==> src/rtl/mdu_sequencer_pkg.sv <==
// Shared constants for the multiply/divide sequencer: ALU op codes,
// FSM state encodings and MDU operation selects.
package mdu_sequencer_pkg;

  localparam logic [3:0] ALU_ADD = 4'b0011;
  localparam logic [3:0] ALU_SUB = 4'b0100;

  localparam logic [1:0] ST_IDLE = 2'd0;
  localparam logic [1:0] ST_RUN  = 2'd1;
  localparam logic [1:0] ST_DONE = 2'd2;

  localparam logic OP_MULTU = 1'b0;
  localparam logic OP_DIVU  = 1'b1;

endpackage

==> src/rtl/mdu_sequencer_if.sv <==
// MDU bus: start/operands, MTHI/MTLO writes, shared-ALU link, status, HI/LO.
// master = EX stage / ALU side, slave = mdu_sequencer.
interface mdu_sequencer_if #(
  parameter int NB_REG       = 32,
  parameter int NB_ALU_CTRLI = 4
);

  logic                    i_start;
  logic                    i_op;
  logic [NB_REG-1:0]       i_rs;
  logic [NB_REG-1:0]       i_rt;
  logic                    i_wr_hi;
  logic                    i_wr_lo;
  logic [NB_REG-1:0]       i_wr_data;
  logic [NB_REG-1:0]       i_alu_result;
  logic [NB_REG-1:0]       o_alu_a;
  logic [NB_REG-1:0]       o_alu_b;
  logic [NB_ALU_CTRLI-1:0] o_alu_op;
  logic                    o_busy;
  logic                    o_done;
  logic [NB_REG-1:0]       o_hi;
  logic [NB_REG-1:0]       o_lo;

  modport master (
    output i_start, i_op, i_rs, i_rt,
    output i_wr_hi, i_wr_lo, i_wr_data,
    output i_alu_result,
    input  o_alu_a, o_alu_b, o_alu_op,
    input  o_busy, o_done, o_hi, o_lo
  );

  modport slave (
    input  i_start, i_op, i_rs, i_rt,
    input  i_wr_hi, i_wr_lo, i_wr_data,
    input  i_alu_result,
    output o_alu_a, o_alu_b, o_alu_op,
    output o_busy, o_done, o_hi, o_lo
  );

endinterface

==> src/rtl/mdu_sequencer_step.sv <==
// One MULTU/DIVU iteration: ALU operands in, next {HI, LO} out.
// Ports: op, hi, lo, m, alu_result in; alu_a/b/op, hi_nxt, lo_nxt out.
module mdu_sequencer_step
  import mdu_sequencer_pkg::*;
#(
  parameter int NB_REG       = 32,
  parameter int NB_ALU_CTRLI = 4
) (
  input  logic                    op,
  input  logic [NB_REG-1:0]       hi,
  input  logic [NB_REG-1:0]       lo,
  input  logic [NB_REG-1:0]       m,
  input  logic [NB_REG-1:0]       alu_result,
  output logic [NB_REG-1:0]       alu_a,
  output logic [NB_REG-1:0]       alu_b,
  output logic [NB_ALU_CTRLI-1:0] alu_op,
  output logic [NB_REG-1:0]       hi_nxt,
  output logic [NB_REG-1:0]       lo_nxt
);

  logic [NB_REG-1:0] rem;
  logic              ok;
  logic              carry;

  always_comb begin
    // Shifted partial remainder; the bit shifted out of HI
    // forces the subtract when it is set.
    rem   = {hi[NB_REG-2:0], lo[NB_REG-1]};
    ok    = hi[NB_REG-1] | ~(rem < m);
    // Add wrapped iff the sum is below an operand.
    carry = alu_result < hi;
    if (op == OP_DIVU) begin
      alu_op = ALU_SUB;
      alu_a  = rem;
      alu_b  = m;
      hi_nxt = ok ? alu_result : rem;
      lo_nxt = {lo[NB_REG-2:0], ok};
    end else begin
      alu_op = ALU_ADD;
      alu_a  = hi;
      alu_b  = lo[0] ? m : '0;
      hi_nxt = {carry, alu_result[NB_REG-1:1]};
      lo_nxt = {alu_result[0], lo[NB_REG-1:1]};
    end
  end

endmodule

==> src/rtl/mdu_sequencer.sv <==
// Multi-cycle MULTU/DIVU sequencer owning HI/LO, driving the shared ALU.
// Ports: i_clock, i_reset (async, high); bus = mdu_sequencer_if.slave.
module mdu_sequencer
  import mdu_sequencer_pkg::*;
#(
  parameter int NB_REG       = 32,
  parameter int NB_ALU_CTRLI = 4,
  parameter int NB_CNT       = 5
) (
  input  logic         i_clock,
  input  logic         i_reset,
  mdu_sequencer_if.slave bus
);

  logic [1:0]              state;
  logic [NB_REG-1:0]       hi;
  logic [NB_REG-1:0]       lo;
  logic [NB_REG-1:0]       m;
  logic [NB_CNT-1:0]       cnt;
  logic                    op;
  logic [NB_REG-1:0]       step_a;
  logic [NB_REG-1:0]       step_b;
  logic [NB_ALU_CTRLI-1:0] step_op;
  logic [NB_REG-1:0]       hi_nxt;
  logic [NB_REG-1:0]       lo_nxt;
  logic                    run;

  mdu_sequencer_step #(
    .NB_REG       (NB_REG),
    .NB_ALU_CTRLI (NB_ALU_CTRLI)
  ) u_step (
    .op         (op),
    .hi         (hi),
    .lo         (lo),
    .m          (m),
    .alu_result (bus.i_alu_result),
    .alu_a      (step_a),
    .alu_b      (step_b),
    .alu_op     (step_op),
    .hi_nxt     (hi_nxt),
    .lo_nxt     (lo_nxt)
  );

  assign run = (state == ST_RUN);

  always_ff @(posedge i_clock or posedge i_reset) begin
    if (i_reset) begin
      state <= ST_IDLE;
      hi    <= '0;
      lo    <= '0;
      m     <= '0;
      cnt   <= '0;
      op    <= OP_MULTU;
    end else begin
      unique case (state)
        ST_IDLE: begin
          if (bus.i_start) begin
            m     <= bus.i_rt;
            op    <= bus.i_op;
            hi    <= '0;
            lo    <= bus.i_rs;
            cnt   <= '0;
            state <= ST_RUN;
          end else begin
            if (bus.i_wr_hi) hi <= bus.i_wr_data;
            if (bus.i_wr_lo) lo <= bus.i_wr_data;
          end
        end
        ST_RUN: begin
          hi  <= hi_nxt;
          lo  <= lo_nxt;
          cnt <= cnt + 1'b1;
          if (cnt == '1) state <= ST_DONE;
        end
        ST_DONE: state <= ST_IDLE;
        default: state <= ST_IDLE;
      endcase
    end
  end

  assign bus.o_alu_a  = run ? step_a : '0;
  assign bus.o_alu_b  = run ? step_b : '0;
  assign bus.o_alu_op = run ? step_op : ALU_ADD;
  assign bus.o_busy   = (state != ST_IDLE);
  assign bus.o_done   = (state == ST_DONE);
  assign bus.o_hi     = hi;
  assign bus.o_lo     = lo;

endmodule

==> src/flat_wrapper.sv <==
// flat-port wrapper written by rule: the top's interface ports become plain ports
module mdu_sequencer_flat import mdu_sequencer_pkg::*;
#(
  parameter int NB_REG       = 32,
  parameter int NB_ALU_CTRLI = 4,
  parameter int NB_CNT       = 5
)
  (i_clock, i_reset, bus_i_start, bus_i_op, bus_i_rs, bus_i_rt, bus_i_wr_hi, bus_i_wr_lo, bus_i_wr_data, bus_i_alu_result, bus_o_alu_a, bus_o_alu_b, bus_o_alu_op, bus_o_busy, bus_o_done, bus_o_hi, bus_o_lo);
  mdu_sequencer_if #(.NB_REG(NB_REG), .NB_ALU_CTRLI(NB_ALU_CTRLI)) bus_i ();
  input  logic i_clock;
  input  logic i_reset;
  input wire logic [$bits(bus_i.i_start)-1:0] bus_i_start;
  input wire logic [$bits(bus_i.i_op)-1:0] bus_i_op;
  input wire logic [$bits(bus_i.i_rs)-1:0] bus_i_rs;
  input wire logic [$bits(bus_i.i_rt)-1:0] bus_i_rt;
  input wire logic [$bits(bus_i.i_wr_hi)-1:0] bus_i_wr_hi;
  input wire logic [$bits(bus_i.i_wr_lo)-1:0] bus_i_wr_lo;
  input wire logic [$bits(bus_i.i_wr_data)-1:0] bus_i_wr_data;
  input wire logic [$bits(bus_i.i_alu_result)-1:0] bus_i_alu_result;
  output wire logic [$bits(bus_i.o_alu_a)-1:0] bus_o_alu_a;
  output wire logic [$bits(bus_i.o_alu_b)-1:0] bus_o_alu_b;
  output wire logic [$bits(bus_i.o_alu_op)-1:0] bus_o_alu_op;
  output wire logic [$bits(bus_i.o_busy)-1:0] bus_o_busy;
  output wire logic [$bits(bus_i.o_done)-1:0] bus_o_done;
  output wire logic [$bits(bus_i.o_hi)-1:0] bus_o_hi;
  output wire logic [$bits(bus_i.o_lo)-1:0] bus_o_lo;
  assign bus_i.i_start = bus_i_start;
  assign bus_i.i_op = bus_i_op;
  assign bus_i.i_rs = bus_i_rs;
  assign bus_i.i_rt = bus_i_rt;
  assign bus_i.i_wr_hi = bus_i_wr_hi;
  assign bus_i.i_wr_lo = bus_i_wr_lo;
  assign bus_i.i_wr_data = bus_i_wr_data;
  assign bus_i.i_alu_result = bus_i_alu_result;
  assign bus_o_alu_a = bus_i.o_alu_a;
  assign bus_o_alu_b = bus_i.o_alu_b;
  assign bus_o_alu_op = bus_i.o_alu_op;
  assign bus_o_busy = bus_i.o_busy;
  assign bus_o_done = bus_i.o_done;
  assign bus_o_hi = bus_i.o_hi;
  assign bus_o_lo = bus_i.o_lo;
  mdu_sequencer #(.NB_REG(NB_REG), .NB_ALU_CTRLI(NB_ALU_CTRLI), .NB_CNT(NB_CNT)) u_core (.i_clock(i_clock), .i_reset(i_reset), .bus(bus_i));
endmodule
==> config.mk <==
export PLATFORM = ihp-sg13g2
export DESIGN_NAME = mdu_sequencer_flat
export DESIGN_NICKNAME = d
export VERILOG_FILES = /design/src/rtl/mdu_sequencer_pkg.sv /design/src/rtl/mdu_sequencer_if.sv /design/src/rtl/mdu_sequencer_step.sv /design/src/rtl/mdu_sequencer.sv /design/src/flat_wrapper.sv
export SDC_FILE = /design/constraint.sdc
export NUM_CORES = 1
export LEC_CHECK = 0
export BUFFER_PORTS_ARGS = -buffer_cell sg13g2_buf_2
export CAP_MARGIN = 20
export CORE_AREA = 22 22 223 226
export CTS_BUF_LIST = sg13g2_buf_8
export DETAILED_ROUTE_END_ITERATION = 10
export DIE_AREA = 0 0 245 248
export PLACE_DENSITY = 0.59
export SLEW_MARGIN = 20
export SYNTH_ARGS = -nofsm -noshare
export SYNTH_HDL_FRONTEND = slang
export SYNTH_HIERARCHICAL = 1
export SYNTH_SLANG_ARGS = --single-unit
==> constraint.sdc <==
create_clock -name i_clock -period 6.46 [get_ports i_clock]
set_input_delay 1.292 -clock i_clock [delete_from_list [all_inputs] [get_ports i_clock]]
set_output_delay 1.292 -clock i_clock [all_outputs]
set_load 0.02 [all_outputs]
# Yosys cells after proc, flatten, opt, wreduce, memory -nomap -nowiden
# Cells that the tools add are included.
# Widths: inputs -> output; s select.
op_classes:
  n_addsub: 1
  order_cmp: 2
  n_eq_ne: 7
  mux: 21
  bitwise_logic: 2
  reduce_logical: 8
ops:
  columns: ["op", "n"]
  rows:
  - ["$mux 32", 12]
  - ["$pmux 32 s2", 2]
  - ["$lt 32x32->1", 2]
  - ["$pmux 5 s2", 1]
  - ["$reduce_and 2->1", 5]
  - ["$mux 3", 2]
  - ["$ne 3x3->1 const B", 2]
  - ["$add 5x1->5 const B", 1]
  - ["$eq 5x5->1 const B", 1]
  - ["$mux 5", 1]
  - ["$mux 2", 2]
  - ["$ne 2x2->1 const B", 2]
  - ["$pmux 2 s2", 1]
  - ["$reduce_bool 2->1", 2]
  - ["$eq 2x1->1 const B", 1]
  - ["$eq 2x2->1 const B", 1]
  - ["$logic_not 2->1", 1]
  - ["$not 1->1", 1]
  - ["$or 1x1->1", 1]
word_totals:
  ff_bits: 104
  out_inout_bits: 134

# Longest topological paths before layout
# Gate-level depths: netlist of the first run.
depth:
  ltp_word: 6
  ltp_mapped: 13
  mapped_depth_nobuf: 10

# Cells and area by module
# Netlist of the first run, hierarchy kept.
modules_own_cells:
  columns: ["module", "instances", "cells_each", "area_per_inst_um2"]
  rows:
  - ["mdu_sequencer", 1, 549, 10465.5]
  - ["mdu_sequencer_step", 1, 484, 5510.0]

# Least setup slack after synthesis of the first run
# No wires, ideal clock.
synth_timing:
  path_type: "input to register"
  startpoint: "in bus_i_alu_result[15]"
  endpoint: "reg u_core.hi[31], in the netlist u_core/bus.o_hi[31]"
  setup_ps: 123
  t_arrival_ps: 2474
  slack_ps: 3863
  stages: 10
  n_path_buf: 0
  path_cell_list: "nor2b_1 > nor3_1 > nand2b_1 > nor4_1 > a221oi_1 > o21ai_1 > o21ai_1 > or4_1 > mux2_1 > mux2_1"
synth_between:
  elab_chain_cells: 3
synth_lines:
  columns: ["item", "line_no", "text"]
  rows:
  - ["from (decl)", "flat_wrapper.sv:19", "input wire logic [$bits(bus_i.i_alu_result)-1:0] bus_i_alu_result;"]
  - ["$lt 32x32->1", "mdu_sequencer_step.sv:31", "carry = alu_result < hi;"]
  - ["$mux 32", "mdu_sequencer_step.sv:32", "if (op == OP_DIVU) begin"]
  - ["named net u_core.hi_nxt[31]", "mdu_sequencer.sv:24", "logic [NB_REG-1:0] hi_nxt;"]
  - ["$pmux 32 s2", "mdu_sequencer.sv:55", "unique case (state)"]
  - ["to (signal assigned)", "mdu_sequencer.sv:65", "if (bus.i_wr_hi) hi <= bus.i_wr_data;"]
  - ["to (signal assigned)", "mdu_sequencer.sv:70", "hi <= hi_nxt;"]
  - ["to (decl)", "mdu_sequencer.sv:16", "logic [NB_REG-1:0] hi;"]
# The timed path passes the listed nets, and every way through them passes these cells.
# A chain may end at the register's enable or synchronous reset.

# Worst setup path after layout of the first run
layout_timing:
  startpoint: "reg u_core.state[0]"
  endpoint: "out bus_o_alu_b[13]"
layout_between:
  elab_chain_cells: 2
layout_lines:
  columns: ["item", "line_no", "text"]
  rows:
  - ["from (decl)", "mdu_sequencer.sv:15", "logic [1:0] state;"]
  - ["from (signal assigned)", "mdu_sequencer.sv:48", "state <= ST_IDLE;"]
  - ["from (signal assigned)", "mdu_sequencer.sv:63", "state <= ST_RUN;"]
  - ["from (signal assigned)", "mdu_sequencer.sv:73", "if (cnt == '1) state <= ST_DONE;"]
  - ["$eq 2x1->1", "mdu_sequencer.sv:44", "assign run = (state == ST_RUN);"]
  - ["$mux 32", "mdu_sequencer.sv:82", "assign bus.o_alu_b = run ? step_b : '0;"]
  - ["to (decl)", "flat_wrapper.sv:21", "output wire logic [$bits(bus_i.o_alu_b)-1:0] bus_o_alu_b;"]
# Every way passes these cells.

==> report_table.html, run 1 <==
<table>
<tr><th>Metric</th><th>Value</th></tr>
<tr><th colspan="2">Status</th></tr>
<tr><td>Status</td><td>finished, violations left</td></tr>
<tr><td>Violated checks</td><td>fanout limit</td></tr>
<tr><th colspan="2">Floorplan</th></tr>
<tr><td>Ports</td><td>268</td></tr>
<tr><td>Number of well taps</td><td>0</td></tr>
<tr><td>FP Rows</td><td>53</td></tr>
<tr><td>Starting utilization of the core area</td><td>0.397</td></tr>
<tr><td>Die height</td><td>248 um</td></tr>
<tr><td>Die outline width</td><td>245 um</td></tr>
<tr><td>Area of the core</td><td>40200 sq um</td></tr>
<tr><td>Area of the die</td><td>60800 sq um</td></tr>
<tr><th colspan="2">Global routing</th></tr>
<tr><td>Total congestion overflow</td><td>0</td></tr>
<tr><td>Vias in the first global route</td><td>8711</td></tr>
<tr><td>All-layer global routing usage</td><td>0.0956</td></tr>
<tr><td>Initial antenna violation count</td><td>0</td></tr>
<tr><td>Largest net degree at the start of global routing</td><td>17</td></tr>
<tr><td>First-pass GRT wire length</td><td>65600 um</td></tr>
<tr><th colspan="2">Synthesis</th></tr>
<tr><td>Warnings, synthesis</td><td>5</td></tr>
<tr><td>Post-Synthesis Net Count</td><td>1167</td></tr>
<tr><td>Netlist cell types</td><td>36</td></tr>
<tr><td>Leading post-synthesis cells by cell area</td><td>sg13g2_dfrbpq_1, sg13g2_mux2_1, sg13g2_o21ai_1</td></tr>
<tr><td>Yosys top cell by area</td><td>sg13g2_dfrbpq_1</td></tr>
<tr><td>Synth Cell Area</td><td>16000 sq um</td></tr>
<tr><td>Portion of the post-synthesis area used by sequential elements</td><td>0.319</td></tr>
<tr><td>Post-synthesis register bit count</td><td>104</td></tr>
<tr><td>Most frequently used cell type in the post-synthesis netlist</td><td>sg13g2_mux2_1</td></tr>
<tr><td>Main synth FF type</td><td>sg13g2_dfrbpq_1</td></tr>
<tr><td>Post-synth top cells</td><td>sg13g2_mux2_1, sg13g2_o21ai_1, sg13g2_dfrbpq_1, sg13g2_nand2b_1, sg13g2_nor2b_1</td></tr>
<tr><td>Count of mapped cells out of synthesis</td><td>1033</td></tr>
<tr><td>Average cell area after synthesis</td><td>15.5 sq um</td></tr>
<tr><td>Share of Yosys cell area claimed by the top area cell type</td><td>0.319</td></tr>
<tr><th colspan="2">Clock network</th></tr>
<tr><td>Total CTS buffers</td><td>17</td></tr>
<tr><td>Maximum count of clock buffers along a single path</td><td>2</td></tr>
<tr><td>Skew-Pair Late Insertion Delay</td><td>240 ps</td></tr>
<tr><td>Clock tree from TritonCTS</td><td>built</td></tr>
<tr><td>H-tree depth</td><td>4</td></tr>
<tr><td>CTS-repair resized insts</td><td>0</td></tr>
<tr><td>Clock tree sinks</td><td>104</td></tr>
<tr><td>Post CTS Setup Buffer Count</td><td>0</td></tr>
<tr><td>Clk slew on worst S/H paths</td><td>40 ps</td></tr>
<tr><td>Number of buffers inserted for hold repair after clock tree synthesis</td><td>0</td></tr>
<tr><td>Master cell of the clock root buffer</td><td>sg13g2_buf_8</td></tr>
<tr><th colspan="2">Power and ir drop</th></tr>
<tr><td>Part of the power in registers</td><td>0.329</td></tr>
<tr><td>Internal power</td><td>3.02 mW</td></tr>
<tr><td>Static Leakage</td><td>1440 nW</td></tr>
<tr><td>Clock share of power</td><td>0.076</td></tr>
<tr><td>Total power divided by cell area</td><td>263 nW/um^2</td></tr>
<tr><td>Net switching power</td><td>1.88 mW</td></tr>
<tr><td>Max rail drop VDD</td><td>4.03 mV</td></tr>
<tr><td>Switching part of the total power</td><td>0.383</td></tr>
<tr><td>Combinational share of power</td><td>0.595</td></tr>
<tr><th colspan="2">Routing</th></tr>
<tr><td>DR vias/cell</td><td>6.14</td></tr>
<tr><td>Initial DRT Pass Iterations</td><td>4</td></tr>
<tr><td>DRC violation total after the first TritonRoute iteration</td><td>486</td></tr>
<tr><td>Vias</td><td>8300</td></tr>
<tr><td>Wire length after detailed routing</td><td>45000 um</td></tr>
<tr><td>Average wire per cell in the routed design</td><td>33.3 um</td></tr>
<tr><td>Remaining design rule violation count</td><td>0</td></tr>
<tr><td>Post-detailed-route count of antenna-violating nets</td><td>0</td></tr>
<tr><th colspan="2">Setup path</th></tr>
<tr><td>Reg-to-reg critical path endpoint</td><td>u_core/bus.o_hi[23]</td></tr>
<tr><td>Reg-to-reg critical path startpoint</td><td>u_core/bus.o_hi[18]</td></tr>
<tr><td>Slowest stage cell on the critical path</td><td>sg13g2_nor2b_1</td></tr>
<tr><td>Slack of the worst reg-to-reg path</td><td>3640 ps</td></tr>
<tr><td>Type of origin of the critical path</td><td>flip-flop</td></tr>
<tr><td>CP Data Required Time</td><td>5170 ps</td></tr>
<tr><td>Crit path arrival time</td><td>1910 ps</td></tr>
<tr><td>Critical-path cell list</td><td>nor2b_1 &gt; buf_1 &gt; buf_1 &gt; buf_1 &gt; buf_1 &gt; and2_1 &gt; buf_2</td></tr>
<tr><td>Critical Path Start</td><td>u_core/state[0]</td></tr>
<tr><td>Worst-path maximum fanout</td><td>8</td></tr>
<tr><td>Most frequent cell on the critical path</td><td>sg13g2_buf_1</td></tr>
<tr><td>Capturing element type of the critical path</td><td>primary output</td></tr>
<tr><td>Critical setup path kind</td><td>reg -&gt; out</td></tr>
<tr><td>Length in cells of the worst reg-to-reg path</td><td>12</td></tr>
<tr><td>Delay of the slowest cell on the worst path</td><td>350 ps</td></tr>
<tr><th colspan="2">STA</th></tr>
<tr><td>Fin. max-slew vios</td><td>0</td></tr>
<tr><td>Setup repair after global routing missed its margin</td><td>false</td></tr>
<tr><td>Max-fanout violation count</td><td>1</td></tr>
<tr><td>Final min period</td><td>3210 ps</td></tr>
<tr><td>Final Hold Violating Endpoints</td><td>0</td></tr>
<tr><td>Clock Skews</td><td>6.94 ps</td></tr>
<tr><td>Slew headroom</td><td>0.823</td></tr>
<tr><td>Transition at the pin with the smallest max-transition slack</td><td>444 ps</td></tr>
<tr><td>Total negative setup slack</td><td>0 ps</td></tr>
<tr><td>Final Setup Violations</td><td>0</td></tr>
<tr><td>Fmax</td><td>312 MHz</td></tr>
<tr><td>Final period util</td><td>0.496</td></tr>
<tr><th colspan="2">Min path</th></tr>
<tr><td>Worst Hold Depth</td><td>1</td></tr>
<tr><td>Path type of the worst min-delay path</td><td>reg -&gt; reg</td></tr>
<tr><td>Endpoint with the worst hold slack</td><td>u_core/m[1]</td></tr>
<tr><td>Beginning of the worst hold path</td><td>u_core/m[1]</td></tr>
<tr><th colspan="2">Placement</th></tr>
<tr><td>Routability Congestion</td><td>0.595</td></tr>
<tr><td>Count of buffers inserted at the top-level ports</td><td>266</td></tr>
<tr><td>Total half-perimeter wirelength after legalization and detailed placement</td><td>37400 um</td></tr>
<tr><th colspan="2">Cells and area</th></tr>
<tr><td>Multi-input gate area</td><td>9550 sq um</td></tr>
<tr><td>Layout Utilization</td><td>0.463</td></tr>
<tr><td>Fill cell count</td><td>2528</td></tr>
<tr><td>P&amp;R area growth vs syn</td><td>16.4%</td></tr>
<tr><td>Number of nets in the layout</td><td>1479</td></tr>
<tr><td>Reg area</td><td>5090 sq um</td></tr>
<tr><td>Fraction of layout cells with a size suffix above 1</td><td>0.216</td></tr>
<tr><td>Final antenna diode count</td><td>0</td></tr>
<tr><th colspan="2">Job</th></tr>
<tr><td>Maximum capacitance violations</td><td>0</td></tr>
</table>
power by group through the flow:
| stage | Combinational, mW | Clock (mW) | Sequential, mW |
|---|---|---|---|
| floorplan | 2.21 | 0 | 1.62 |
| global placement | 2.89 | 0 | 1.62 |
| detailed placement | 2.91 | 0 | 1.62 |
| CTS | 2.93 | 0.381 | 1.62 |
| global route | 3.16 | 0.404 | 1.66 |
| finish | 2.91 | 0.374 | 1.61 |
how the worst max path moves through the flow:
stage | slack, ps | end | depth (start not counted)
2_1_floorplan | 3170 | u_core/bus.o_hi[0] | 1
3_3_place_gp | 3460 | u_core/bus.o_hi[31] | 11
3_5_place_dp | 3440 | u_core/bus.o_hi[31] | 11
4_1_cts | 3190 | bus_o_alu_b[11] | 7
5_1_grt | 3050 | bus_o_alu_b[10] | 7
6_report | 3250 | bus_o_alu_b[13] | 7
per-layer routing:
| layer | vias to the layer above | track usage | routed length, um |
|---|---|---|---|
| Metal5 | - | 0 | 0 |
| Metal4 | 0 | 0 | 906 |
| Metal3 | 144 | 0.155 | 20500 |
| Metal2 | 3897 | 0.237 | 23600 |
| Metal1 | 4259 | - | - |
layout by cell type, fill, tap and decap left out, types with 9 or more instances in the layout:
cell type,Yosys,routed
sg13g2_buf_2,27,266
sg13g2_mux2_1,229,229
sg13g2_o21ai_1,156,156
sg13g2_buf_1,43,120
sg13g2_dfrbpq_1,104,104
sg13g2_nand2b_1,82,82
sg13g2_nor2b_1,81,81
sg13g2_and2_1,68,68
sg13g2_inv_1,38,46
sg13g2_nand2_1,44,44
sg13g2_nor2_1,18,18
sg13g2_buf_8,4,17
sg13g2_a21oi_1,14,14
sg13g2_a221oi_1,13,13
sg13g2_nand3_1,11,11
sg13g2_xor2_1,11,11
sg13g2_xnor2_1,9,9
per-stage QoR:
step / instances / hold slack, ps / worst slack (ps) / instance area, sq um / power, mW
5_1_grt: 1351 / 334 / 3050 / 18600 / 5.22
6_report: 1351 / 319 / 3250 / 18600 / 4.90
4_1_cts: 1351 / 325 / 3190 / 18600 / 4.92
2_1_floorplan: 1033 / 296 / 3170 / 16000 / 3.83
3_5_place_dp: 1326 / 313 / 3440 / 18100 / 4.53
3_3_place_gp: 1326 / 312 / 3460 / 18100 / 4.51
worst max-delay path, delay by kind of cell, from the launching register on:
family	cells	cell delay, ps
buf+inv	5	960
flops	1	250
simple gates	2	470
state kept, by name (all words and copies together), names as in the netlist:
signal and count:
u_core/bus.o_lo 32, u_core/cnt 5, u_core/op 1, u_core/state 2, u_core/m 32, u_core/bus.o_hi 32
area by class of cell:
cell class	instances	area share
multi-input cells	797	0.514
flip-flops and latches	104	0.274
repair buffers	386	0.177
clock buffers	17	0.0216
inverters	38	0.0111
clock inverters	8	0.00234
tie cells	1	0.000390
cell families after synthesis:
family | count (synthesis) | share of synthesized area
flip-flops | 104 | 0.319
other | 1 | 0.000454
AND/OR/NAND/NOR | 348 | 0.196
AO/OA/AOI/OAI | 195 | 0.117
multiplexers | 234 | 0.266
buffers and inverters | 131 | 0.0826
XOR/XNOR | 20 | 0.0182
Power figures use the tool's default switching activity.
==> run 2, diff against run 1 <==
PLACE_DENSITY = 0.62   (was 0.59)
clock period = 2.8 ns   (was 6.46 ns; I/O delays follow)
==> report_table.html, run 2 (synthesis gave the netlist of run 1 again) <==
<table>
<tr><th>Metric</th><th>Value</th></tr>
<tr><th colspan="2">STA</th></tr>
<tr><td>Slew headroom</td><td>0.827 (+0.00384)</td></tr>
<tr><td>Worst Slack Setup Final</td><td>491 ps (-2760 ps)</td></tr>
<tr><td>Hold WS</td><td>324 ps (+4.09 ps)</td></tr>
<tr><td>Clock Skews</td><td>6.36 ps (-0.581 ps)</td></tr>
<tr><td>Final min period</td><td>2310 ps</td></tr>
<tr><td>Fin. max-slew vios</td><td>0 (unchanged)</td></tr>
<tr><td>Final Setup Violations</td><td>0 (unchanged)</td></tr>
<tr><td>Total negative setup slack</td><td>0 ps (unchanged)</td></tr>
<tr><td>Final Hold Violating Endpoints</td><td>0 (unchanged)</td></tr>
<tr><td>Max-fanout violation count</td><td>1 (unchanged)</td></tr>
<tr><td>Final period util</td><td>0.825</td></tr>
<tr><td>Fmax</td><td>433 MHz</td></tr>
<tr><td>Setup repair after global routing missed its margin</td><td>false</td></tr>
<tr><td>Transition at the pin with the smallest max-transition slack</td><td>435 ps (-9.62 ps)</td></tr>
<tr><th colspan="2">Power and ir drop</th></tr>
<tr><td>Switching part of the total power</td><td>0.383 (about the same)</td></tr>
<tr><td>Combinational share of power</td><td>0.595 (about the same)</td></tr>
<tr><td>Internal power</td><td>7.02 mW (+130%)</td></tr>
<tr><td>Part of the power in registers</td><td>0.329 (about the same)</td></tr>
<tr><td>Clock share of power</td><td>0.076 (about the same)</td></tr>
<tr><td>Net switching power</td><td>4.36 mW (+130%)</td></tr>
<tr><td>Max rail drop VDD</td><td>12.6 mV (+210%)</td></tr>
<tr><td>Total power divided by cell area</td><td>610 nW/um^2 (+130%)</td></tr>
<tr><td>Static Leakage</td><td>1450 nW (+0.48%)</td></tr>
<tr><th colspan="2">Min path</th></tr>
<tr><td>Path type of the worst min-delay path</td><td>reg -&gt; reg</td></tr>
<tr><td>Beginning of the worst hold path</td><td>u_core/m[2]</td></tr>
<tr><th colspan="2">Setup path</th></tr>
<tr><td>Delay of the slowest cell on the worst path</td><td>260 ps (-90 ps)</td></tr>
<tr><td>CP Data Required Time</td><td>2930 ps (-2240 ps)</td></tr>
<tr><td>Critical setup path kind</td><td>reg -&gt; reg</td></tr>
<tr><td>WP buf/inv</td><td>3 (-2)</td></tr>
<tr><td>Critical Path Start</td><td>u_core/bus.o_hi[8]</td></tr>
<tr><td>Family with the most delay on the worst path</td><td>compound AO/OA/AOI/OAI gates</td></tr>
<tr><td>Type of origin of the critical path</td><td>flip-flop</td></tr>
<tr><td>Worst-path maximum fanout</td><td>8 (unchanged)</td></tr>
<tr><td>Slowest stage cell on the critical path</td><td>sg13g2_dfrbpq_1</td></tr>
<tr><td>Reg-to-reg critical path startpoint</td><td>u_core/bus.o_hi[8]</td></tr>
<tr><td>Crit path arrival time</td><td>2430 ps (+520 ps)</td></tr>
<tr><td>Capturing element type of the critical path</td><td>flip-flop</td></tr>
<tr><td>Critical-path cell list</td><td>inv_1 &gt; a221oi_1 &gt; a21oi_1 &gt; a221oi_1 &gt; nor4_1 &gt; a221oi_1 &gt; buf_8 &gt; buf_1 &gt; mux2_2 &gt; mux2_1 &gt; mux2_1 &gt; mux2_1</td></tr>
<tr><th colspan="2">Floorplan</th></tr>
<tr><td>Area of the die</td><td>60800 sq um (unchanged)</td></tr>
<tr><td>Die height</td><td>248 um (unchanged)</td></tr>
<tr><td>Number of well taps</td><td>0 (unchanged)</td></tr>
<tr><td>Die outline width</td><td>245 um (unchanged)</td></tr>
<tr><td>FP Rows</td><td>53 (unchanged)</td></tr>
<tr><td>Ports</td><td>268 (unchanged)</td></tr>
<tr><td>Area of the core</td><td>40200 sq um (unchanged)</td></tr>
<tr><td>Starting utilization of the core area</td><td>0.397 (unchanged)</td></tr>
<tr><th colspan="2">Placement</th></tr>
<tr><td>Total half-perimeter wirelength after legalization and detailed placement</td><td>37800 um (+1.2%)</td></tr>
<tr><td>Count of buffers inserted at the top-level ports</td><td>266 (unchanged)</td></tr>
<tr><td>Total instance count after detailed placement</td><td>1334 (+0.60%)</td></tr>
<tr><td>Placement-stage worst setup slack</td><td>448 ps (-3000 ps)</td></tr>
<tr><td>Routability Congestion</td><td>0.593 (-0.45%)</td></tr>
<tr><th colspan="2">Routing</th></tr>
<tr><td>DRC violation total after the first TritonRoute iteration</td><td>445 (-8.4%)</td></tr>
<tr><td>DR vias/cell</td><td>6.15 (about the same)</td></tr>
<tr><td>Post-detailed-route count of antenna-violating nets</td><td>0 (unchanged)</td></tr>
<tr><td>DR WL Metal3</td><td>20700 um (+1.1%)</td></tr>
<tr><td>Initial DRT Pass Iterations</td><td>5 (+1)</td></tr>
<tr><td>Remaining design rule violation count</td><td>0 (unchanged)</td></tr>
<tr><td>Metal2 wire length</td><td>23900 um (+1.2%)</td></tr>
<tr><td>Vias</td><td>8356 (+0.67%)</td></tr>
<tr><td>Average wire per cell in the routed design</td><td>33.5 um (+0.56%)</td></tr>
<tr><td>Wire length after detailed routing</td><td>45500 um (+1.2%)</td></tr>
<tr><td>Metal4 Routed Length</td><td>901 um (-0.55%)</td></tr>
<tr><th colspan="2">Clock network</th></tr>
<tr><td>Skew-Pair Late Insertion Delay</td><td>240 ps (about the same)</td></tr>
<tr><td>Maximum count of clock buffers along a single path</td><td>2 (unchanged)</td></tr>
<tr><td>Number of buffers inserted for hold repair after clock tree synthesis</td><td>0 (unchanged)</td></tr>
<tr><td>Total CTS buffers</td><td>17 (unchanged)</td></tr>
<tr><td>Clock tree from TritonCTS</td><td>built</td></tr>
<tr><td>H-tree depth</td><td>4 (unchanged)</td></tr>
<tr><td>Clk slew on worst S/H paths</td><td>40 ps (about the same)</td></tr>
<tr><td>Clock tree sinks</td><td>104 (unchanged)</td></tr>
<tr><td>CTS-repair resized insts</td><td>0 (unchanged)</td></tr>
<tr><td>Master cell of the clock root buffer</td><td>sg13g2_buf_8</td></tr>
<tr><td>Post CTS Setup Buffer Count</td><td>0 (unchanged)</td></tr>
<tr><th colspan="2">Cells and area</th></tr>
<tr><td>Fill cell count</td><td>2462 (-2.6%)</td></tr>
<tr><td>Final antenna diode count</td><td>0 (unchanged)</td></tr>
<tr><td>Reg area</td><td>5090 sq um (unchanged)</td></tr>
<tr><td>Multi-input gate area</td><td>9550 sq um (unchanged)</td></tr>
<tr><td>Most common cell after layout, fill and taps aside</td><td>sg13g2_buf_2</td></tr>
<tr><td>Layout Utilization</td><td>0.465 (+0.00203)</td></tr>
<tr><td>Number of nets in the layout</td><td>1487 (+0.54%)</td></tr>
<tr><td>Non-filler cells in the finished layout</td><td>1359 (+0.59%)</td></tr>
<tr><td>Commonest cells after routing, fill and taps aside</td><td>sg13g2_buf_2, sg13g2_mux2_1, sg13g2_o21ai_1</td></tr>
<tr><td>Fraction of layout cells with a size suffix above 1</td><td>0.219 (+0.00241)</td></tr>
<tr><td>P&amp;R area growth vs syn</td><td>16.9%</td></tr>
<tr><th colspan="2">Global routing</th></tr>
<tr><td>GR Metal4 Demand/Resource</td><td>0 (unchanged)</td></tr>
<tr><td>First-pass GRT wire length</td><td>66900 um (+2.0%)</td></tr>
<tr><td>Global Route Metal2 Usage</td><td>0.241 (+0.00424)</td></tr>
<tr><td>Busiest grt layer</td><td>Metal2</td></tr>
<tr><td>All-layer global routing usage</td><td>0.0976 (+0.00207)</td></tr>
<tr><td>Largest net degree at the start of global routing</td><td>17 (unchanged)</td></tr>
<tr><td>Vias in the first global route</td><td>8737 (+0.30%)</td></tr>
<tr><td>Initial antenna violation count</td><td>0 (unchanged)</td></tr>
<tr><td>GR Metal3 Demand/Resource</td><td>0.159 (+0.00404)</td></tr>
<tr><td>Total congestion overflow</td><td>0 (unchanged)</td></tr>
<tr><th colspan="2">Status</th></tr>
<tr><td>Status</td><td>finished, violations left</td></tr>
<tr><td>Violated checks</td><td>fanout limit</td></tr>
<tr><th colspan="2">Job</th></tr>
<tr><td>Maximum capacitance violations</td><td>0 (unchanged)</td></tr>
</table>
==> run 2: cell count changes in the layout (fill, tap and decap cells not counted), sizes merged <==
cell	change
buf	+8
==> run 2: final cells by class <==
cell class,count,share of cell area
clock inverter,8,0.00233
inverter,38,0.0111
multi-input combinational,797,0.512
timing repair buffer,394,0.180
tie,1,0.000389
sequential,104,0.273
clock buffer,17,0.0215
==> run 2: path summary, 6_finish.rpt <==
kind,end,slack [ps],cells after the start
worst max-delay path,u_core/bus.o_hi[0],490,12
worst min-delay path,u_core/m[2],320,1
worst max register to register,u_core/bus.o_hi[0],490,12
worst min register to register,u_core/m[2],320,1
max in group asynchronous,u_core/m[5],1410,5
min in group asynchronous,u_core/bus.o_lo[21],710,2
==> run 2: power by group through the flow <==
stage	Combinational (mW)	Sequential [mW]	Clock, mW
2_1_floorplan	5.09	3.73	0
3_3_place_gp	6.68	3.76	0
3_5_place_dp	6.76	3.78	0
4_1_cts	6.79	3.76	0.880
5_1_grt	7.34	3.85	0.940
6_report	6.78	3.74	0.864
==> run 2: layer usage <==
layer	share of wire	vias up
Metal1	-	4281
Metal2	0.53	3898
Metal3	0.45	175
Metal4	0.020	2
Metal5	0.00035	-
==> run 2: metrics by stage <==
stage	power [mW]	instance area, sq um
3_3_place_gp	10.4	18200
3_5_place_dp	10.5	18200
2_1_floorplan	8.83	16000
6_report	11.4	18700
5_1_grt	12.1	18700
4_1_cts	11.4	18700
==> run 3, diff against run 2 <==
PLACE_DENSITY = 0.59   (was 0.62)
clock period = 2.4 ns   (was 2.8 ns; I/O delays follow)
==> report_table.html, run 3 (synthesis gave the netlist of run 1 again) <==
<table>
<tr><th>Metric</th><th>Value</th></tr>
<tr><th colspan="2">Status</th></tr>
<tr><td>Status</td><td>finished, violations left</td></tr>
<tr><td>Violated checks</td><td>fanout limit</td></tr>
<tr><th colspan="2">Power and ir drop</th></tr>
<tr><td>Total power divided by cell area</td><td>711 nW/um^2 (+17%)</td></tr>
<tr><td>Clock share of power</td><td>0.075 (about the same)</td></tr>
<tr><td>Net switching power</td><td>5.11 mW (+17%)</td></tr>
<tr><td>Combinational share of power</td><td>0.604 (+0.009)</td></tr>
<tr><td>Max rail drop VDD</td><td>46.5 mV (+270%)</td></tr>
<tr><td>Internal power</td><td>8.25 mW (+17%)</td></tr>
<tr><td>Part of the power in registers</td><td>0.321 (-0.008)</td></tr>
<tr><td>Switching part of the total power</td><td>0.382 (-0.000678)</td></tr>
<tr><td>Static Leakage</td><td>1440 nW (-0.77%)</td></tr>
<tr><th colspan="2">STA</th></tr>
<tr><td>Hold WS</td><td>319 ps (-4.73 ps)</td></tr>
<tr><td>Fin. max-slew vios</td><td>0 (unchanged)</td></tr>
<tr><td>Clock Skews</td><td>7.61 ps (+1.26 ps)</td></tr>
<tr><td>Worst Slack Setup Final</td><td>152 ps (-340 ps)</td></tr>
<tr><td>Final Setup Violations</td><td>0 (unchanged)</td></tr>
<tr><td>Final Hold Violating Endpoints</td><td>0 (unchanged)</td></tr>
<tr><td>Setup repair after global routing missed its margin</td><td>false</td></tr>
<tr><td>Max-fanout violation count</td><td>1 (unchanged)</td></tr>
<tr><td>Final min period</td><td>2250 ps (-60.3 ps)</td></tr>
<tr><td>Transition at the pin with the smallest max-transition slack</td><td>407 ps (-27.3 ps)</td></tr>
<tr><td>Slew headroom</td><td>0.838 (+0.0109)</td></tr>
<tr><td>Total negative setup slack</td><td>0 ps (unchanged)</td></tr>
<tr><td>Final period util</td><td>0.937 (+0.112)</td></tr>
<tr><td>Fmax</td><td>445 MHz (+2.7%)</td></tr>
<tr><th colspan="2">Routing</th></tr>
<tr><td>DR WL Metal3</td><td>21100 um (+1.8%)</td></tr>
<tr><td>Post-detailed-route count of antenna-violating nets</td><td>0 (unchanged)</td></tr>
<tr><td>Remaining design rule violation count</td><td>0 (unchanged)</td></tr>
<tr><td>Wire length after detailed routing</td><td>46000 um (+0.93%)</td></tr>
<tr><td>Metal4 Routed Length</td><td>861 um (-4.4%)</td></tr>
<tr><td>DRC violation total after the first TritonRoute iteration</td><td>457 (+2.7%)</td></tr>
<tr><td>Metal2 wire length</td><td>24000 um (+0.48%)</td></tr>
<tr><td>Initial DRT Pass Iterations</td><td>5 (unchanged)</td></tr>
<tr><td>DR vias/cell</td><td>6.14 (-0.21%)</td></tr>
<tr><td>Vias</td><td>8406 (+0.60%)</td></tr>
<tr><td>Average wire per cell in the routed design</td><td>33.6 um (+0.12%)</td></tr>
<tr><th colspan="2">Placement</th></tr>
<tr><td>Routability Congestion</td><td>0.591 (-0.27%)</td></tr>
<tr><td>Placement-stage worst setup slack</td><td>66.2 ps (-382 ps)</td></tr>
<tr><td>Placed cell areas</td><td>18300 sq um (+0.36%)</td></tr>
<tr><td>Total instance count after detailed placement</td><td>1343 (+0.67%)</td></tr>
<tr><td>Total half-perimeter wirelength after legalization and detailed placement</td><td>38300 um (+1.3%)</td></tr>
<tr><td>Count of buffers inserted at the top-level ports</td><td>266 (unchanged)</td></tr>
<tr><th colspan="2">Cells and area</th></tr>
<tr><td>Number of nets in the layout</td><td>1498 (+0.74%)</td></tr>
<tr><td>Final design area excluding fillers</td><td>18800 sq um (+0.56%)</td></tr>
<tr><td>P&amp;R area growth vs syn</td><td>17.5%</td></tr>
<tr><td>Fill cell count</td><td>2493 (+1.3%)</td></tr>
<tr><td>Non-filler cells in the finished layout</td><td>1370 (+0.81%)</td></tr>
<tr><td>Final antenna diode count</td><td>0 (unchanged)</td></tr>
<tr><td>Reg area</td><td>5090 sq um (unchanged)</td></tr>
<tr><td>Multi-input gate area</td><td>9570 sq um (+0.11%)</td></tr>
<tr><td>Fraction of layout cells with a size suffix above 1</td><td>0.225 (+0.00627)</td></tr>
<tr><td>Most common cell after layout, fill and taps aside</td><td>sg13g2_buf_2</td></tr>
<tr><td>Commonest cells after routing, fill and taps aside</td><td>sg13g2_buf_2, sg13g2_mux2_1, sg13g2_o21ai_1</td></tr>
<tr><th colspan="2">Floorplan</th></tr>
<tr><td>Area of the core</td><td>40200 sq um (unchanged)</td></tr>
<tr><td>Die outline width</td><td>245 um (unchanged)</td></tr>
<tr><td>Starting utilization of the core area</td><td>0.397 (unchanged)</td></tr>
<tr><td>Ports</td><td>268 (unchanged)</td></tr>
<tr><td>Number of well taps</td><td>0 (unchanged)</td></tr>
<tr><td>FP Rows</td><td>53 (unchanged)</td></tr>
<tr><td>Die height</td><td>248 um (unchanged)</td></tr>
<tr><td>Area of the die</td><td>60800 sq um (unchanged)</td></tr>
<tr><th colspan="2">Min path</th></tr>
<tr><td>Path type of the worst min-delay path</td><td>reg -&gt; reg</td></tr>
<tr><th colspan="2">Clock network</th></tr>
<tr><td>Master cell of the clock root buffer</td><td>sg13g2_buf_8</td></tr>
<tr><td>Number of buffers inserted for hold repair after clock tree synthesis</td><td>0 (unchanged)</td></tr>
<tr><td>Clock tree from TritonCTS</td><td>built</td></tr>
<tr><td>Clk slew on worst S/H paths</td><td>30 ps (about the same)</td></tr>
<tr><td>Skew-Pair Late Insertion Delay</td><td>240 ps (about the same)</td></tr>
<tr><td>Maximum count of clock buffers along a single path</td><td>2 (unchanged)</td></tr>
<tr><td>H-tree depth</td><td>4 (unchanged)</td></tr>
<tr><td>Clock tree sinks</td><td>104 (unchanged)</td></tr>
<tr><td>Total CTS buffers</td><td>17 (unchanged)</td></tr>
<tr><th colspan="2">Global routing</th></tr>
<tr><td>Largest net degree at the start of global routing</td><td>17 (unchanged)</td></tr>
<tr><td>Vias in the first global route</td><td>8801 (+0.73%)</td></tr>
<tr><td>Total congestion overflow</td><td>0 (unchanged)</td></tr>
<tr><td>Initial antenna violation count</td><td>0 (unchanged)</td></tr>
<tr><td>First-pass GRT wire length</td><td>67300 um (+0.67%)</td></tr>
<tr><td>All-layer global routing usage</td><td>0.0980 (+0.000377)</td></tr>
<tr><th colspan="2">Setup path</th></tr>
<tr><td>Worst-path maximum fanout</td><td>7 (-1)</td></tr>
<tr><td>Capturing element type of the critical path</td><td>flip-flop</td></tr>
<tr><td>Crit path arrival time</td><td>2370 ps (-60 ps)</td></tr>
<tr><td>Critical setup path kind</td><td>reg -&gt; reg</td></tr>
<tr><td>CP Data Required Time</td><td>2520 ps (-410 ps)</td></tr>
<tr><td>Type of origin of the critical path</td><td>flip-flop</td></tr>
<tr><th colspan="2">Job</th></tr>
<tr><td>Maximum capacitance violations</td><td>0 (unchanged)</td></tr>
</table>
run 3: worst paths after layout:
| path | startpoint | to | slack, ps | cells past startpoint |
|---|---|---|---|---|
| worst min-delay path | u_core/m[1] | u_core/m[1] | 320 | 1 |
| max in group asynchronous | i_reset | u_core/bus.o_hi[4] | 1240 | 5 |
| min in group asynchronous | i_reset | u_core/bus.o_lo[17] | 520 | 2 |
| worst max-delay path | u_core/bus.o_hi[8] | u_core/bus.o_hi[17] | 150 | 14 |
| worst min register to register | u_core/m[1] | u_core/m[1] | 320 | 1 |
| worst max register to register | u_core/bus.o_hi[8] | u_core/bus.o_hi[17] | 150 | 14 |
run 3: power by group through the flow:
stage | Sequential, mW | Combinational (mW) | Clock [mW]
after floorplan | 4.35 | 5.94 | 0
after global placement | 4.31 | 7.93 | 0
after detailed placement | 4.32 | 8.00 | 0
after CTS | 4.30 | 8.04 | 1.02
after global routing | 4.40 | 8.75 | 1.08
final | 4.29 | 8.07 | 0.998
run 3: routing by layer:
layer / part of all wire / vias to the layer above / global-route usage
Metal2: 0.52 / 3960 / 0.239
Metal5: 0 / - / 0
Metal1: - / 4297 / -
Metal3: 0.46 / 149 / 0.162
Metal4: 0.019 / 0 / 0
run 3: what timing repair did:
item | 4_1_cts | 5_1_grt
endpoints found under the setup margin | 0 | 25
setup buffers | 0 | 2
gates resized for setup | 0 | 4
run 3: stage by stage:
stage / util / power, mW
4_1_cts: 0.466 / 13.4
2_1_floorplan: - / 10.3
3_5_place_dp: 0.455 / 12.3
5_1_grt: 0.467 / 14.2
3_3_place_gp: 0.455 / 12.2
6_report: 0.467 / 13.4
run 3: area by class of cell:
type / count / area share
Sequential cell: 104 / 0.271
Tie cell: 1 / 0.000386
Timing Repair Buffer: 405 / 0.184
Inverter: 38 / 0.0111
Clock inverter: 8 / 0.00232
Multi-Input combinational cell: 797 / 0.509
Clock buffer: 17 / 0.0214
run 3: critical path, stage by stage, from the launching register on:
cell,delay [ps]
sg13g2_dfrbpq_1,230
sg13g2_inv_1,100
sg13g2_a221oi_1,240
sg13g2_buf_1,130
sg13g2_o21ai_1,60
sg13g2_nor3_1,130
sg13g2_a21oi_1,130
sg13g2_a221oi_1,170
sg13g2_buf_2,120
sg13g2_buf_2,130
sg13g2_buf_2,160
sg13g2_mux2_1,180
sg13g2_mux2_1,110
sg13g2_mux2_1,110
sg13g2_mux2_1,120
